--- config.mk ---
export PLATFORM = asap7
export DESIGN_NAME = ethrxfilter_flat
export DESIGN_NICKNAME = d
export VERILOG_FILES = /design/src/rtl/ethrxfilter_pkg.sv /design/src/rtl/ethrxfilter_if.sv /design/src/rtl/ethrxfilter_skid.sv /design/src/rtl/ethrxfilter.sv /design/src/flat_wrapper.sv
export SDC_FILE = /design/constraint.sdc
export NUM_CORES = 1
export LEC_CHECK = 0
export BUFFER_PORTS_ARGS = -buffer_cell BUFx2_ASAP7_75t_R
export CAP_MARGIN = 20
export CORE_MARGIN = 1
export CORE_UTILIZATION = 40
export CORNER = WC
export DETAILED_ROUTE_END_ITERATION = 8
export PLACE_DENSITY = 0.62
export SLEW_MARGIN = 20
export SYNTH_ARGS = -nofsm -noshare
export SYNTH_HDL_FRONTEND = slang
export SYNTH_SLANG_ARGS = --single-unit
--- constraint.sdc ---
# times in ps, capacitances in fF
create_clock -name clk -period 690 [get_ports clk]
set_input_delay 138 -clock clk [delete_from_list [all_inputs] [get_ports clk]]
set_output_delay 138 -clock clk [all_outputs]
set_load 5 [all_outputs]
--- src/rtl/ethrxfilter_pkg.sv ---
// Shared definitions for the Ethernet receive filter: status codes, length limits,
// FSM state encoding and the word record carried through the output skid.
package ethrxfilter_pkg;

   localparam logic [2:0] ST_OK   = 3'd0;
   localparam logic [2:0] ST_GEN  = 3'd1;
   localparam logic [2:0] ST_CRC  = 3'd2;
   localparam logic [2:0] ST_RUNT = 3'd3;
   localparam logic [2:0] ST_OVER = 3'd4;
   localparam logic [2:0] ST_ADDR = 3'd5;

   localparam logic [10:0] MIN_LEN_DEF = 11'd14;
   localparam logic [10:0] MAX_LEN_DEF = 11'd1514;
   localparam logic [15:0] BCAST_WORD  = 16'hFFFF;

   typedef enum logic [2:0] {
      S_IDLE,
      S_CHECK,
      S_XFER,
      S_STATUS,
      S_DONE
   } state_t;

   typedef struct packed {
      logic [15:0] dat;
      logic        last;
      logic        odd;
   } word_t;

   // Buffer words hold {octet 2n+1, octet 2n}; mymac[47:40] is octet 0.
   function automatic logic [15:0] mac_word(input logic [47:0] mac, input logic [1:0] idx);
      case (idx)
         2'd0:    return {mac[39:32], mac[47:40]};
         2'd1:    return {mac[23:16], mac[31:24]};
         default: return {mac[7:0],   mac[15:8]};
      endcase
   endfunction

endpackage

--- src/rtl/ethrxfilter_if.sv ---
// Host-side payload stream: valid/ready words with last/odd framing marks.
interface ethrxfilter_if;
   logic [15:0] out_data;
   logic        out_valid;
   logic        out_ready;
   logic        out_last;
   logic        out_odd;

   modport master (output out_data, out_valid, out_last, out_odd, input out_ready);
   modport slave  (input out_data, out_valid, out_last, out_odd, output out_ready);
endinterface

--- src/rtl/ethrxfilter_skid.sv ---
// Output register plus one skid entry; issue_ok says a read launched now will have a slot
// when its data returns a clock later, so no word is lost while out_rdy is low.
module ethrxfilter_skid
   import ethrxfilter_pkg::*;
(
   input  logic  clk,
   input  logic  clr,
   input  logic  in_vld,
   input  word_t in_dat,
   output logic  issue_ok,
   output logic  out_vld,
   output word_t out_dat,
   input  logic  out_rdy
);

   logic  skid_vld;
   word_t skid_dat;
   logic  pop;
   logic [1:0] occ;

   assign pop = out_vld & out_rdy;
   // Entries held after this clock, counting the word arriving now.
   assign occ      = {1'b0, out_vld} + {1'b0, skid_vld} + {1'b0, in_vld} - {1'b0, pop};
   assign issue_ok = (occ <= 2'd1);

   always_ff @(posedge clk or posedge clr) begin
      if (clr) begin
         out_vld  <= 1'b0;
         out_dat  <= '0;
         skid_vld <= 1'b0;
         skid_dat <= '0;
      end else if (!out_vld || pop) begin
         if (skid_vld) begin
            out_vld  <= 1'b1;
            out_dat  <= skid_dat;
            skid_vld <= in_vld;
            skid_dat <= in_dat;
         end else begin
            out_vld <= in_vld;
            if (in_vld) out_dat <= in_dat;
         end
      end else if (in_vld) begin
         skid_vld <= 1'b1;
         skid_dat <= in_dat;
      end
   end

endmodule

--- src/rtl/ethrxfilter.sv ---
// Ethernet receive filter: error/length/DA check, accepted payload streamed with 1-clk-latency reads.
// ETH_RXFILT_PROMISC_EN adds a promisc input that bypasses the destination address check.
module ethrxfilter
   import ethrxfilter_pkg::*;
#(
   parameter logic [10:0] MIN_LEN = MIN_LEN_DEF,
   parameter logic [10:0] MAX_LEN = MAX_LEN_DEF
) (
   input  logic          clk,
   input  logic          clr,
   input  logic          rxrdy,
   input  logic [10:0]   rxcntb,
   input  logic          err_gen,
   input  logic          err_crc,
   input  logic [47:0]   mymac,
`ifdef ETH_RXFILT_PROMISC_EN
   input  logic          promisc,
`endif
   output logic [9:0]    bufaddr,
   input  logic [15:0]   bufdata,
   output logic          rxdone,
   ethrxfilter_if.master out,
   output logic          st_valid,
   output logic [2:0]    st_code,
   output logic [10:0]   st_len,
   output logic [15:0]   dropcnt
);

   state_t      state_q, state_d;
   logic [9:0]  addr_q, addr_d;
   logic [1:0]  chk_q;
   logic [10:0] len_q;
   logic        eg_q, ec_q;
   logic        uc_q, bc_q;
   logic [2:0]  code_q, pre_code;
   logic [15:0] drop_q;
   logic        rd_pend_q, pend_last_q;
   logic        issue, issue_ok, addr_hit, addr_ok, last_hs, last_rd;
   logic [10:0] nwords;
   word_t       in_w, out_w;
   logic        out_vld;

   assign nwords  = {1'b0, len_q[10:1]} + {10'd0, len_q[0]};
   assign last_rd = ({1'b0, addr_q} == (nwords - 11'd1));

   always_comb begin
      pre_code = ST_OK;
      if (eg_q)                pre_code = ST_GEN;
      else if (ec_q)           pre_code = ST_CRC;
      else if (len_q < MIN_LEN) pre_code = ST_RUNT;
      else if (len_q > MAX_LEN) pre_code = ST_OVER;
   end

   // Third DA word is on bufdata while chk_q == 3; the first two are folded into uc_q/bc_q.
   assign addr_hit = (uc_q & (bufdata == mac_word(mymac, 2'd2))) |
                     (bc_q & (bufdata == BCAST_WORD));
`ifdef ETH_RXFILT_PROMISC_EN
   assign addr_ok = addr_hit | promisc;
`else
   assign addr_ok = addr_hit;
`endif

   assign last_hs = out_vld & out.out_ready & out_w.last;

   always_ff @(posedge clk or posedge clr) begin
      if (clr) state_q <= S_IDLE;
      else     state_q <= state_d;
   end

   always_comb begin
      state_d = state_q;
      addr_d  = addr_q;
      issue   = 1'b0;
      case (state_q)
         S_IDLE: begin
            addr_d = '0;
            if (rxrdy) state_d = S_CHECK;
         end
         S_CHECK: begin
            // Rewind to word 0 early so the payload re-read starts on XFER entry.
            addr_d = chk_q[1] ? 10'd0 : addr_q + 10'd1;
            if (chk_q == 2'd0 && pre_code != ST_OK) begin
               state_d = S_STATUS;
               addr_d  = '0;
            end else if (chk_q == 2'd3) begin
               state_d = addr_ok ? S_XFER : S_STATUS;
            end
         end
         S_XFER: begin
            issue = ({1'b0, addr_q} < nwords) && issue_ok;
            if (issue)   addr_d  = addr_q + 10'd1;
            if (last_hs) state_d = S_STATUS;
         end
         S_STATUS: begin
            addr_d  = '0;
            state_d = S_DONE;
         end
         S_DONE: begin
            addr_d = '0;
            if (!rxrdy) state_d = S_IDLE;
         end
         default: state_d = S_IDLE;
      endcase
   end

   always_ff @(posedge clk or posedge clr) begin
      if (clr) begin
         addr_q      <= '0;
         chk_q       <= '0;
         len_q       <= '0;
         eg_q        <= 1'b0;
         ec_q        <= 1'b0;
         uc_q        <= 1'b0;
         bc_q        <= 1'b0;
         code_q      <= ST_OK;
         drop_q      <= '0;
         rd_pend_q   <= 1'b0;
         pend_last_q <= 1'b0;
      end else begin
         addr_q      <= addr_d;
         rd_pend_q   <= issue;
         pend_last_q <= issue & last_rd;
         if (state_q == S_IDLE && rxrdy) begin
            len_q <= rxcntb;
            eg_q  <= err_gen;
            ec_q  <= err_crc;
         end
         if (state_q == S_CHECK) begin
            chk_q <= chk_q + 2'd1;
            if (chk_q == 2'd1) begin
               uc_q <= (bufdata == mac_word(mymac, 2'd0));
               bc_q <= (bufdata == BCAST_WORD);
            end else if (chk_q == 2'd2) begin
               uc_q <= uc_q & (bufdata == mac_word(mymac, 2'd1));
               bc_q <= bc_q & (bufdata == BCAST_WORD);
            end
            if (chk_q == 2'd0 && pre_code != ST_OK) code_q <= pre_code;
            else if (chk_q == 2'd3)                 code_q <= addr_ok ? ST_OK : ST_ADDR;
         end else begin
            chk_q <= '0;
         end
         if (state_q == S_STATUS && code_q != ST_OK && drop_q != 16'hFFFF)
            drop_q <= drop_q + 16'd1;
      end
   end

   assign in_w.dat  = bufdata;
   assign in_w.last = pend_last_q;
   assign in_w.odd  = pend_last_q & len_q[0];

   ethrxfilter_skid u_skid (
      .clk      (clk),
      .clr      (clr),
      .in_vld   (rd_pend_q),
      .in_dat   (in_w),
      .issue_ok (issue_ok),
      .out_vld  (out_vld),
      .out_dat  (out_w),
      .out_rdy  (out.out_ready)
   );

   assign out.out_valid = out_vld;
   assign out.out_data  = out_w.dat;
   assign out.out_last  = out_w.last;
   assign out.out_odd   = out_w.odd;

   assign bufaddr  = addr_q;
   assign rxdone   = (state_q == S_DONE);
   assign st_valid = (state_q == S_STATUS);
   assign st_code  = st_valid ? code_q : 3'd0;
   assign st_len   = st_valid ? len_q : 11'd0;
   assign dropcnt  = drop_q;

endmodule

--- src/flat_wrapper.sv ---
// flat-port wrapper written by rule: the top's interface ports become plain ports
module ethrxfilter_flat import ethrxfilter_pkg::*;
#(
   parameter logic [10:0] MIN_LEN = MIN_LEN_DEF,
   parameter logic [10:0] MAX_LEN = MAX_LEN_DEF
)
  (clk, clr, rxrdy, rxcntb, err_gen, err_crc, mymac, bufaddr, bufdata, rxdone, st_valid, st_code, st_len, dropcnt, out_out_data, out_out_valid, out_out_last, out_out_odd, out_out_ready);
  ethrxfilter_if out_i ();
  input  logic clk;
  input  logic clr;
  input  logic rxrdy;
  input  logic [10:0] rxcntb;
  input  logic err_gen;
  input  logic err_crc;
  input  logic [47:0] mymac;
  output logic [9:0] bufaddr;
  input  logic [15:0] bufdata;
  output logic rxdone;
  output logic st_valid;
  output logic [2:0] st_code;
  output logic [10:0] st_len;
  output logic [15:0] dropcnt;
  output wire logic [$bits(out_i.out_data)-1:0] out_out_data;
  output wire logic [$bits(out_i.out_valid)-1:0] out_out_valid;
  output wire logic [$bits(out_i.out_last)-1:0] out_out_last;
  output wire logic [$bits(out_i.out_odd)-1:0] out_out_odd;
  input wire logic [$bits(out_i.out_ready)-1:0] out_out_ready;
  assign out_out_data = out_i.out_data;
  assign out_out_valid = out_i.out_valid;
  assign out_out_last = out_i.out_last;
  assign out_out_odd = out_i.out_odd;
  assign out_i.out_ready = out_out_ready;
  ethrxfilter #(.MIN_LEN(MIN_LEN), .MAX_LEN(MAX_LEN)) u_core (.clk(clk), .clr(clr), .rxrdy(rxrdy), .rxcntb(rxcntb), .err_gen(err_gen), .err_crc(err_crc), .mymac(mymac), .bufaddr(bufaddr), .bufdata(bufdata), .rxdone(rxdone), .out(out_i), .st_valid(st_valid), .st_code(st_code), .st_len(st_len), .dropcnt(dropcnt));
endmodule
; ---- Word-level counts from Yosys, hierarchy flattened
; Index checks and enable logic that the tools add are counted.
[op_classes]
mul = 0
eq_ne = 19
n_div = 0
bitwise_logic = 8
add_sub_neg = 8
order_cmp = 4
n_shift = 0
n_mux = 34
n_reduce_logical = 23
[op_table]
columns = cell, count
row1 = $mux W18, 4
row2 = $eq A16 B16 Y1, 3
row3 = $mux W3, 13
row4 = $mux W10, 3
row5 = $pmux W10 S3, 1
row6 = $add A16 B1 Y16 const B, 1
row7 = $eq A16 B16 Y1 const B, 1
row8 = $ne A16 B16 Y1 const B, 1
row9 = $pmux W3 S5, 1
row10 = $add A10 B1 Y11, 1
row11 = $eq A10 B11 Y1, 1
row12 = $gt A11 B11 Y1 const B, 1
row13 = $lt A10 B11 Y1, 1
row14 = $lt A11 B4 Y1 const B, 1
row15 = $mux W11, 1
row16 = $sub A11 B1 Y11 const B, 1
row17 = $add A10 B1 Y10 const B, 1
row18 = $mux W1, 10
row19 = $reduce_and A2 Y1, 5
row20 = $reduce_bool A3 Y1, 3
row21 = $reduce_bool A2 Y1, 4
row22 = $and A1 B1 Y1, 7
row23 = $eq A3 B2 Y1 const B, 2
row24 = $ne A2 B2 Y1 const B, 3
row25 = 20 further kinds, 26
[word_totals]
output_inout_bits = 61
romBits = 0
latchBits = 0
regBits = 89
ram_bits = 0
memories = 0

; ---- Logic depth before layout (Yosys ltp)
; Gate-level depths: netlist of the first run.
[depth]
word_depth = 9
depth_mapped = 12
ltp_nobuf = 8

; ---- Modules after synthesis
; Synthesis of the first run repeated with hierarchy kept, for this count alone.
[unflattened]
hier_cells = 709
hier_area_um2 = 95.003
[modules_own_cells]
columns = mod, n_inst, cells_per_inst, area_per_inst_um2, seq_area_each_um2
row1 = ethrxfilter, 1, 502, 66.047, 19.333
row2 = ethrxfilter_skid, 1, 207, 28.956, 14.405

; ---- Least setup slack after synthesis of the first run
; OpenSTA, ideal clock, no wires.
[synth_timing]
kind = register to register
from = register u_core.len_q[3]
to = register u_core.addr_q[1], in the netlist u_core.bufaddr[1]
required_time_ps = 679.1
path_stages_with_launch = 13
arrival_ps = 630.5
slack_ps = 48.6
synth_period_minus_slack_ps = 641.4
path_buffers = 4
path_cell_list = DFFASRHQNx1 > BUFx6f > OR5x1 > BUFx6f > OR3x1 > XOR2x2 > AOI21x1 > OA21x2 > OA211x2 > BUFx6f > OA31x2 > AO32x1 > BUFx3
[synth_between]
elab_chain_cells = 9
word_cells_on_any_way = 15
cone_classes = add/sub: 1 / order compare: 3 / eq/ne: 1 / mux: 6 / reduce/logical: 4
[synth_rtl]
columns = element, line
row1 = "start, declared", ethrxfilter.sv:32  ; logic [10:0] len_q;
row2 = "start signal, assigned", ethrxfilter.sv:124  ; len_q <= rxcntb;
row3 = branches (longest 9 deep; another with $add A10 B1 Y11), -
row4 = "end signal, assigned", ethrxfilter.sv:120  ; addr_q <= addr_d;
row5 = "end, declared", ethrxfilter.sv:30  ; logic [9:0] addr_q, addr_d;
; Several ways; the timed one is not identified.
; A chain may end at the register's enable or synchronous reset.

; ---- Worst setup path in the final report of the first run
[layout_timing]
from = register u_core.len_q[0]
to = register u_core.addr_q[2], in the netlist u_core.bufaddr[2]
; The elaborated chain is that of the path after synthesis.

==> run_results.csv, run 1 <==
group,metric,value,unit
synth,synth_area,93.2,um^2
pwr,p_comb_frac,0.603,
global_route,grt_use_total,0.0863,
pwr,switching_power,0.000307,W
pwr,swShare,0.432,
global_route,grt_pass1_wl,3320,um
setup_path,required,754,ps
setup_path,critPathSlowestCell,"DFFASRHQNx1",
floorplanning,fp.dieW,17.3,um
placed_design,dp_worst_setup_slack,65.1,ps
routing,routed_wl,2140,um
timing,tightestPinTransition,234,ps
synth,syn_avg_cell_area,0.136,um^2
clock_tree,cts.sinks,89,
routing,dr.pass1.iters,4,
synth,synth_top_area_cell,"DFFASRHQNx1",
setup_path,critPathKind,"reg -> reg",
placed_design,place_hpwl,1660,um
floorplanning,rows,56,
clock_tree,cts_max_path_buffers,2,
floorplanning,io-pin-count,142,
setup_path,regToRegSetupSlack,56,ps
setup_path,cp.arrival,698,ps
clock_tree,root_buffer,"BUFx4",
hold_path,holdPathEnd,"u_core.len_q[0]$_DFFE_PP0P_",
setup_path,end_kind,"flip-flop",
timing,fin_crit_sh,0.919,
pwr,irDropWorstVdd,2130,uV
placed_design,portBuffers,141,
floorplanning,dieArea,298,um^2
cells_and_area,fin_nets,986,
run_status,status,"finished clean",
global_route,grt_pass1_vias,6437,
pwr,p_per_area,6390,nW/um^2
clock_tree,holdBufCountCts,0,
cells_and_area,area_delta_synth_final,19.3,%
hold_path,hold_path.class,"in -> reg",
hold_path,hp-start,"rxcntb[0]",
timing,clock_skew,7.66,ps
clock_tree,cts_resized,0,
setup_path,path_cells,"BUFx2 -> OR4x1 -> XNOR2x2 -> XNOR2x2 -> OR4x1 -> AND3x1 -> OA211x2 -> OA33x2 -> OAI22x1",
hold_path,holdPathStages,2,
setup_path,worstPathMaxFanout,13,
timing,setup_tns,0,ps
clock_tree,worstSkewPairLatency,97,ps
setup_path,worst_setup_path_start_kind,"flip-flop",
setup_path,cp_top_family,"simple AND/OR/NAND/NOR gates",
synth,ys_seq_area_frac,0.362,
global_route,grt_overflow,0,
routing,drc,0,
clock_tree,cts-buffers-inserted,9,
timing,setup_violations,0,
timing,drv_slew,0,
routing,wl_m4,171,um
synth,ys.flop_type,"DFFASRHQNx1",
timing,period_minus_slack,634,ps
timing,rsz0062_at_grt,"false",
timing,whs,68.8,ps
synth,synth_async_sr_flop_share,1.00,
clock_tree,cts_htree_levels,3,
setup_path,r2r-end,"u_core.bufaddr[2]$_DFFE_PP0P_",
timing,max_freq,1.58,GHz
floorplanning,coreArea,230,um^2
placed_design,gp_congestion,0.577,
setup_path,path_buf_inv,1,
synth,yosysWarningCount,1,
timing,slew_headroom,0.269,
synth,synth_top_area_frac,0.362,
routing,wl_m3,1020,um
pwr,seq_power_share,0.289,
synth,yosysUniqueCellTypes,39,
pwr,intPower,0.000402,W
global_route,grt_max_degree,64,
routing,drt_iter0_drc,146,
cells_and_area,nFillCells,1285,
clock_tree,cts_setup_buffers,0,
clock_tree,cts.clk_slew.worst_paths,44,ps
routing,ant_nets,0,
synth,ys_top_cells_by_area,"DFFASRHQNx1 (36%), XOR2x2 (7.6%), NAND2x1 (5.7%)",
routing,drt-wirelength-per-cell,2.10,um
cells_and_area,diodes,0,
timing,fin_ws,55.8,ps
timing,hold_violations,0,
synth,synth_seq_cells,89,
cells_and_area,multi_input_area,52.1,um^2
job,drv_cap,0,
routing,vias,6984,
routing,viasPerCell,6.83,
cells_and_area,drive_gt1_frac,0.408,
clock_tree,cts_tree,"done",
floorplanning,start_util,0.405,
setup_path,r2r_cells,9,
synth,synthCells,686,
setup_path,rr_startpoint,"u_core.len_q[0]$_DFFE_PP0P_",
routing,wl_m2,831,um
cells_and_area,seqCellArea,33.7,um^2
pwr,power_frac_clock,0.108,
floorplanning,fp.dieH,17.3,um
setup_path,critical_path.max_stage_delay,100,ps
pwr,leakagePower,1110,nW
-- registers in the layout (all words and copies together) (netlist names) --
signal / cells
u_core.rd_pend_q: 1
u_core.pend_last_q: 1
u_core.u_skid.skid_vld: 1
u_core.bufaddr: 10
u_core.chk_q: 2
u_core.u_skid.skid_dat: 18
u_core.uc_q: 1
u_core.u_skid.out_dat: 18
u_core.code_q: 3
u_core.u_skid.out_vld: 1
u_core.state_q: 3
u_core.len_q: 11
u_core.bc_q: 1
u_core.ec_q: 1
u_core.dropcnt: 16
u_core.eg_q: 1
-- per-layer routing --
metal	global-route usage	vias up	part of all wire
M7	0	-	0
M6	0	4	0
M5	0.0338	4	0.057
M4	0.0224	111	0.080
M3	0.168	368	0.47
M2	0.200	3807	0.39
M1	-	2690	-
-- power by group through the flow --
stage / clock, W / sequential (W) / combinational (W)
after floorplan: 0 / 0.000202 / 0.000371
after global placement: 0 / 0.000209 / 0.000427
after detailed placement: 0 / 0.000209 / 0.000427
after CTS: 0.0000783 / 0.000206 / 0.000429
after global routing: 0.0000820 / 0.000209 / 0.000450
final: 0.0000765 / 0.000206 / 0.000429
-- final cells by class --
| type | instances | area share |
|---|---|---|
| inverter | 92 | 0.0369 |
| tap | 112 | 0.0294 |
| clock inverter | 5 | 0.00839 |
| tie | 89 | 0.0350 |
| clock buffer | 11 | 0.0119 |
| sequential | 89 | 0.303 |
| multi-input combinational | 465 | 0.468 |
| timing repair buffer | 159 | 0.107 |
-- cells in the mapped netlist, drive strengths merged, types with 2 or more instances --
cell and n:
OR2 9, DFFASRHQN 89, AND4 11, AND2 17, OAI22 8, NOR2 35, AO22 3, XNOR2 29
BUF 39, OA21 47, OR4 21, NAND2 61, NAND3 4, INV 92, OA31 4, AOI211 2
OA211 27, XOR2 44, AOI21 10, AO21 38, AO32 6, AND3 15, OR3 31, OR5 8
OA33 6, OAI21 13, AO221 4, AND5 4, AO211 2, MAJ 3
-- placed cells by master (no fill, tap or decap), drive strengths merged, types with 31 or more instances in the layout --
cell / count
NAND2: 61
XOR2: 44
INV: 95
AO21: 38
NOR2: 35
OA21: 47
DFFASRHQN: 89
OR3: 31
BUF: 170
TIEHI: 89
-- kinds of logic after synthesis --
logic type / Yosys count / synth area share
AOI/OAI and AO/OA: 172 / 0.212
xor gates and xnor gates: 73 / 0.126
adders and majority gates: 3 / 0.00423
buffers and inverters: 131 / 0.0787
DFF: 89 / 0.362
other: 1 / 0.000470
and+or+nand+nor: 217 / 0.217
-- how the worst max path moves through the flow --
stage                                  start                            end  slack [ps]  depth (start not counted)
5_1_grt        u_core.state_q[2]$_DFFE_PP0P_                     st_code[2]          28                          5
6_report         u_core.len_q[0]$_DFFE_PP0P_  u_core.bufaddr[2]$_DFFE_PP0P_          56                          9
3_3_place_gp     u_core.len_q[0]$_DFFE_PP0P_  u_core.bufaddr[2]$_DFFE_PP0P_          69                          9
4_1_cts        u_core.state_q[2]$_DFFE_PP0P_                      st_len[0]          41                          5
2_1_floorplan    u_core.len_q[3]$_DFFE_PP0P_  u_core.bufaddr[1]$_DFFE_PP0P_          49                         12
3_5_place_dp     u_core.len_q[0]$_DFFE_PP0P_  u_core.bufaddr[2]$_DFFE_PP0P_          65                          9
-- through the flow --
step                      utilization  std cells  total power (W)  area, um^2
after global routing            0.483       1022         0.000740         111
after CTS                       0.481       1020         0.000713         111
final                           0.483       1022         0.000711         111
after floorplan                     -        774         0.000573        97.0
after global placement          0.472       1004         0.000635         109
after detailed placement        0.472       1004         0.000636         109
Power figures use the tool's default switching activity.
==> inputs of run 2 (changes only) <==
Settings changed: PLACE_DENSITY 0.62 to unset, SKIP_LAST_GASP set to 1.
==> run 2 against run 1 <==
Compared with the run above:
- via count grew 1.6%
- largest power group unchanged
- largest cell class unchanged
- clock skew grew 2.4 ps
- power shrank 0.46%
- sequential share of layout area shrank 0.076 points
- critical endpoint unchanged
==> run_results.csv, run 2 (synthesis gave the netlist of run 1 again) <==
group,metric,value,unit
cells_and_area,multi_input_area,52.1,um^2
run_status,status,"finished clean",
cells_and_area,fin_nets,985,
pwr,power,0.000707,W
pwr,leakagePower,1110,nW
setup_path,path_cells,"BUFx2 -> OR4x1 -> XNOR2x2 -> XNOR2x2 -> OR4x1 -> AND3x1 -> OA211x2 -> OA33x2 -> OAI22x1",
cells_and_area,final_cell_mix,"BUFx2 (155), INVx1 (89), DFFASRHQNx1 (89), TIEHIx1 (89), NAND2x1 (61)",
cells_and_area,area_delta_synth_final,19.6,%
global_route,use_m4,0.0199,
placed_design,place_hpwl,1640,um
pwr,swShare,0.437,
clock_tree,cts_resized,0,
cells_and_area,drive_gt1_frac,0.407,
global_route,use_m3,0.171,
global_route,grt_overflow,0,
setup_path,end_kind,"flip-flop",
timing,clock_skew,10.1,ps
pwr,p_per_area,6350,nW/um^2
global_route,gr-usage-m2,0.203,
pwr,p_comb_frac,0.601,
clock_tree,worstSkewPairLatency,99,ps
timing,drv_slew,0,
placed_design,gp_congestion,0.585,
routing,drt_iter0_drc,122,
clock_tree,root_buffer,"BUFx4",
clock_tree,cts_tree,"done",
global_route,grt_pass1_wl,3330,um
floorplanning,dieArea,298,um^2
setup_path,critical_path.max_stage_delay,100,ps
hold_path,hold_path.class,"in -> async",
setup_path,required,754,ps
routing,vias,7094,
floorplanning,fp.dieH,17.3,um
pwr,power_frac_clock,0.108,
floorplanning,start_util,0.405,
clock_tree,cts.clk_slew.worst_paths,50,ps
timing,setup_tns,0,ps
pwr,intPower,0.000397,W
cells_and_area,seqCellArea,33.7,um^2
global_route,grt_most_used_layer,"M2",
clock_tree,holdBufCountCts,0,
clock_tree,cts-buffers-inserted,9,
routing,drt-wirelength-per-cell,2.12,um
floorplanning,rows,56,
timing,period_minus_slack,640,ps
routing,drc,0,
global_route,grt_use_total,0.0872,
routing,dr.pass1.iters,4,
pwr,switching_power,0.000309,W
placed_design,dp_worst_setup_slack,63.7,ps
floorplanning,coreArea,230,um^2
clock_tree,cts_max_path_buffers,2,
timing,rsz0062_at_grt,"false",
routing,ant_nets,0,
setup_path,worst_setup_path_start_kind,"flip-flop",
routing,viasPerCell,6.95,
setup_path,cp.arrival,704,ps
setup_path,worstPathMaxFanout,13,
clock_tree,cts.sinks,89,
cells_and_area,final_common_cell,"BUFx2",
timing,tightestPinTransition,244,ps
job,drv_cap,0,
timing,fin_crit_sh,0.927,
setup_path,critPathKind,"reg -> reg",
cells_and_area,diodes,0,
setup_path,critPathSlowestCell,"DFFASRHQNx1",
pwr,seq_power_share,0.291,
global_route,grt_pass1_vias,6499,
global_route,grt_max_degree,70,
timing,hold_violations,0,
pwr,irDropWorstVdd,2240,uV
clock_tree,cts_setup_buffers,0,
timing,slew_headroom,0.237,
timing,setup_violations,0,
clock_tree,cts_htree_levels,3,
placed_design,portBuffers,141,
cells_and_area,nFillCells,1284,
floorplanning,fp.dieW,17.3,um
routing,routed_wl,2170,um
floorplanning,io-pin-count,142,
timing,fin_ws,50.0,ps
timing,max_freq,1.56,GHz
[run 2: area by class of cell]
| cell class | instances | share of cell area |
|---|---|---|
| sequential | 89 | 0.303 |
| tie | 89 | 0.0349 |
| timing repair buffer | 158 | 0.108 |
| clock inverter | 6 | 0.0113 |
| tap | 112 | 0.0293 |
| inverter | 92 | 0.0368 |
| clock buffer | 10 | 0.0101 |
| multi-input combinational | 465 | 0.467 |
[run 2: worst max-delay path: cells and delay by family, from the launching register on]
family                 cells  cell delay, ps
AO/OA/AOI/OAI              3             158
XOR/XNOR                   2             120
flip-flops                 1             100
AND/OR/NAND/NOR            3             159
buffers and inverters      1              64
[run 2: worst paths after layout]
check | from | to | slack, ps | depth (start not counted)
min | clr | u_core.dropcnt[11]$_DFFE_PP0P_ | 45 | 2
max in group asynchronous | clr | u_core.bufaddr[5]$_DFFE_PP0P_ | 488 | 4
max reg2reg | u_core.len_q[2]$_DFFE_PP0P_ | u_core.bufaddr[2]$_DFFE_PP0P_ | 50 | 9
min in group clk | rxcntb[3] | u_core.len_q[3]$_DFFE_PP0P_ | 63 | 2
max | u_core.len_q[2]$_DFFE_PP0P_ | u_core.bufaddr[2]$_DFFE_PP0P_ | 50 | 9
min reg2reg | u_core.dropcnt[15]$_DFFE_PP0P_ | u_core.dropcnt[15]$_DFFE_PP0P_ | 80 | 1
[run 2: power by group through the flow]
stage | registers, W | logic (W) | clock network (W)
final | 0.000206 | 0.000425 | 0.0000763
after global routing | 0.000210 | 0.000446 | 0.0000817
after CTS | 0.000207 | 0.000426 | 0.0000776
after detailed placement | 0.000210 | 0.000425 | 0
after global placement | 0.000210 | 0.000424 | 0
after floorplan | 0.000202 | 0.000371 | 0
[run 2: per-stage QoR]
step                area [um^2]  hold slack [ps]  instances  utilization
floorplan                  97.0             78.5        774            -
global placement            108             80.7       1003        0.471
detailed placement          108             81.3       1003        0.471
CTS                         111             60.5       1019        0.481
global route                111             36.8       1021        0.484
finish                      111             45.4       1021        0.484
[run 2: routing by layer]
layer / part of all wire / routed length (um)
M4: 0.084 / 182
M6: 0 / 0
M3: 0.48 / 1030
M5: 0.055 / 120
M2: 0.38 / 829
M7: 0 / 0
==> inputs of run 3 (changes only) <==
Settings changed: CORE_UTILIZATION 40 to 57, PLACE_DENSITY set to 0.83.
==> run 3 against run 2 <==
Compared with the run above:
- die area is 27% lower
- sequential power about the same
- combinational power increased by 0.9%
- first-iteration DRC count increased by 69%
- register-to-register slack about the same
- largest cell class unchanged
- sequential share of layout area increased by 0.13 points
- flip-flop and latch count did not move
- wire length is 6.5% lower
- fmax about the same
- clock skew down 2.1 ps
- largest power group unchanged
- core utilization rose by 20 points
==> run_results.csv, run 3 (synthesis gave the netlist of run 1 again) <==
group,metric,value,unit
cells_and_area,drive_gt1_frac,0.409,
timing,hold_violations,0,
timing,tightestPinTransition,235,ps
cells_and_area,final_cell_mix,"BUFx2 (156), INVx1 (89), DFFASRHQNx1 (89), TIEHIx1 (89), NAND2x1 (61)",
floorplanning,start_util,0.576,
routing,viasPerCell,7.16,
hold_path,hold_path.class,"in -> async",
placed_design,gp_congestion,0.588,
routing,ant_nets,0,
timing,clock_skew,7.98,ps
placed_design,place_hpwl,1570,um
timing,period_minus_slack,640,ps
clock_tree,cts_resized,0,
clock_tree,cts-buffers-inserted,9,
clock_tree,holdBufCountCts,0,
timing,setup_violations,0,
global_route,grt_pass1_vias,6591,
pwr,leakagePower,1130,nW
routing,drt-wirelength-per-cell,2.01,um
cells_and_area,fin_nets,988,
timing,setup_tns,0,ps
pwr,irDropWorstVdd,2050,uV
routing,dr.pass1.iters,3,
global_route,grt_pass1_wl,3110,um
placed_design,dp_cells,986,
clock_tree,cts_tree,"done",
clock_tree,cts.sinks,89,
setup_path,end_kind,"flip-flop",
clock_tree,cts_max_path_buffers,2,
timing,drv_slew,0,
cells_and_area,nFillCells,858,
clock_tree,cts_htree_levels,3,
cells_and_area,fin_area,111,um^2
timing,fin_crit_sh,0.928,
cells_and_area,area_delta_synth_final,19.1,%
floorplanning,fp.dieH,14.8,um
run_status,status,"finished clean",
placed_design,placed_area,108,um^2
setup_path,required,752,ps
clock_tree,worstSkewPairLatency,99,ps
placed_design,portBuffers,141,
routing,drc,0,
floorplanning,coreArea,162,um^2
timing,rsz0062_at_grt,"false",
clock_tree,root_buffer,"BUFx4",
floorplanning,rows,47,
setup_path,worstPathMaxFanout,9,
global_route,grt_overflow,0,
timing,max_freq,1.56,GHz
job,drv_cap,0,
clock_tree,cts.clk_slew.worst_paths,45,ps
timing,slew_headroom,0.265,
cells_and_area,final_common_cell,"BUFx2",
cells_and_area,diodes,0,
setup_path,worst_setup_path_start_kind,"flip-flop",
floorplanning,fp.dieW,14.8,um
setup_path,critPathKind,"reg -> reg",
floorplanning,io-pin-count,142,
floorplanning,dieArea,219,um^2
routing,routed_wl,2030,um
global_route,grt_max_degree,74,
clock_tree,cts_setup_buffers,0,
cells_and_area,fin_cells,1006,
pwr,p_per_area,6380,nW/um^2
routing,drt_iter0_drc,206,
global_route,grt_use_total,0.113,
setup_path,cp.arrival,702,ps
routing,vias,7201,
run 3: cell count changes in the layout (fill, tap and decap cells not counted), moves of 2 or more:
| cell | before | now |
|---|---|---|
| BUFx10 | 1 | 3 |
| CKINVDCx5p33 | 2 | 0 |
| INVx3 | 0 | 2 |
| INVx5 | 2 | 0 |
| INVx6 | 0 | 2 |
run 3: stage by stage:
stage / util / hold slack (ps) / power, W / setup slack (ps)
global route: 0.686 / 39.3 / 0.000734 / 36.8
global placement: 0.668 / 79.9 / 0.000630 / 64.9
detailed placement: 0.668 / 82.3 / 0.000634 / 60.9
CTS: 0.680 / 64.4 / 0.000705 / 53.3
finish: 0.686 / 45.2 / 0.000708 / 49.9
floorplan: - / 78.5 / 0.000573 / 48.6
run 3: final timing paths:
| kind | from | end | slack (ps) | depth (start not counted) |
|---|---|---|---|---|
| worst min-delay path | clr | u_core.dropcnt[11]$_DFFE_PP0P_ | 45 | 2 |
| worst max-delay path | u_core.len_q[3]$_DFFE_PP0P_ | u_core.bufaddr[2]$_DFFE_PP0P_ | 50 | 9 |
| worst min register to register | u_core.dropcnt[15]$_DFFE_PP0P_ | u_core.dropcnt[15]$_DFFE_PP0P_ | 82 | 1 |
| max in group asynchronous | clr | u_core.dropcnt[1]$_DFFE_PP0P_ | 444 | 5 |
| min in group clk | rxcntb[9] | u_core.len_q[9]$_DFFE_PP0P_ | 65 | 2 |
| worst max register to register | u_core.len_q[3]$_DFFE_PP0P_ | u_core.bufaddr[2]$_DFFE_PP0P_ | 50 | 9 |
run 3: report_power, final:
group | switching, W | internal (W)
clock | 0.0000453 | 0.0000277
combinational | 0.000227 | 0.000202
sequential | 0.0000367 | 0.000169
run 3: cell type report:
cell class	count	area [um^2]	share of cell area
inverters	92	4.10	0.0369
tie cells	89	3.89	0.0351
flip-flops and latches	89	33.7	0.304
clock buffers	10	1.12	0.0101
repair buffers	161	12.5	0.113
multi-input cells	465	52.1	0.469
clock inverters	6	0.816	0.00736
well taps	94	2.74	0.0247
run 3: worst max-delay path, stage by stage, from the launching register on:
cell         delay [ps]
DFFASRHQNx1          99
OR5x1               114
BUFx2                57
OA21x2               43
NOR2x1               30
XNOR2x2              61
AO211x2              39
OA211x2              71
OA33x2               65
OAI22x1              22
run 3: per-layer routing:
metal | global-route usage | wire length [um] | part of all wire | vias up
M7 | 0 | 0 | 0 | -
M6 | 0 | 0 | 0 | 0
M5 | 0.0423 | 136 | 0.067 | 0
M4 | 0.0310 | 232 | 0.11 | 122
M3 | 0.229 | 977 | 0.48 | 518
M2 | 0.250 | 679 | 0.34 | 3867
M1 | - | - | - | 2694
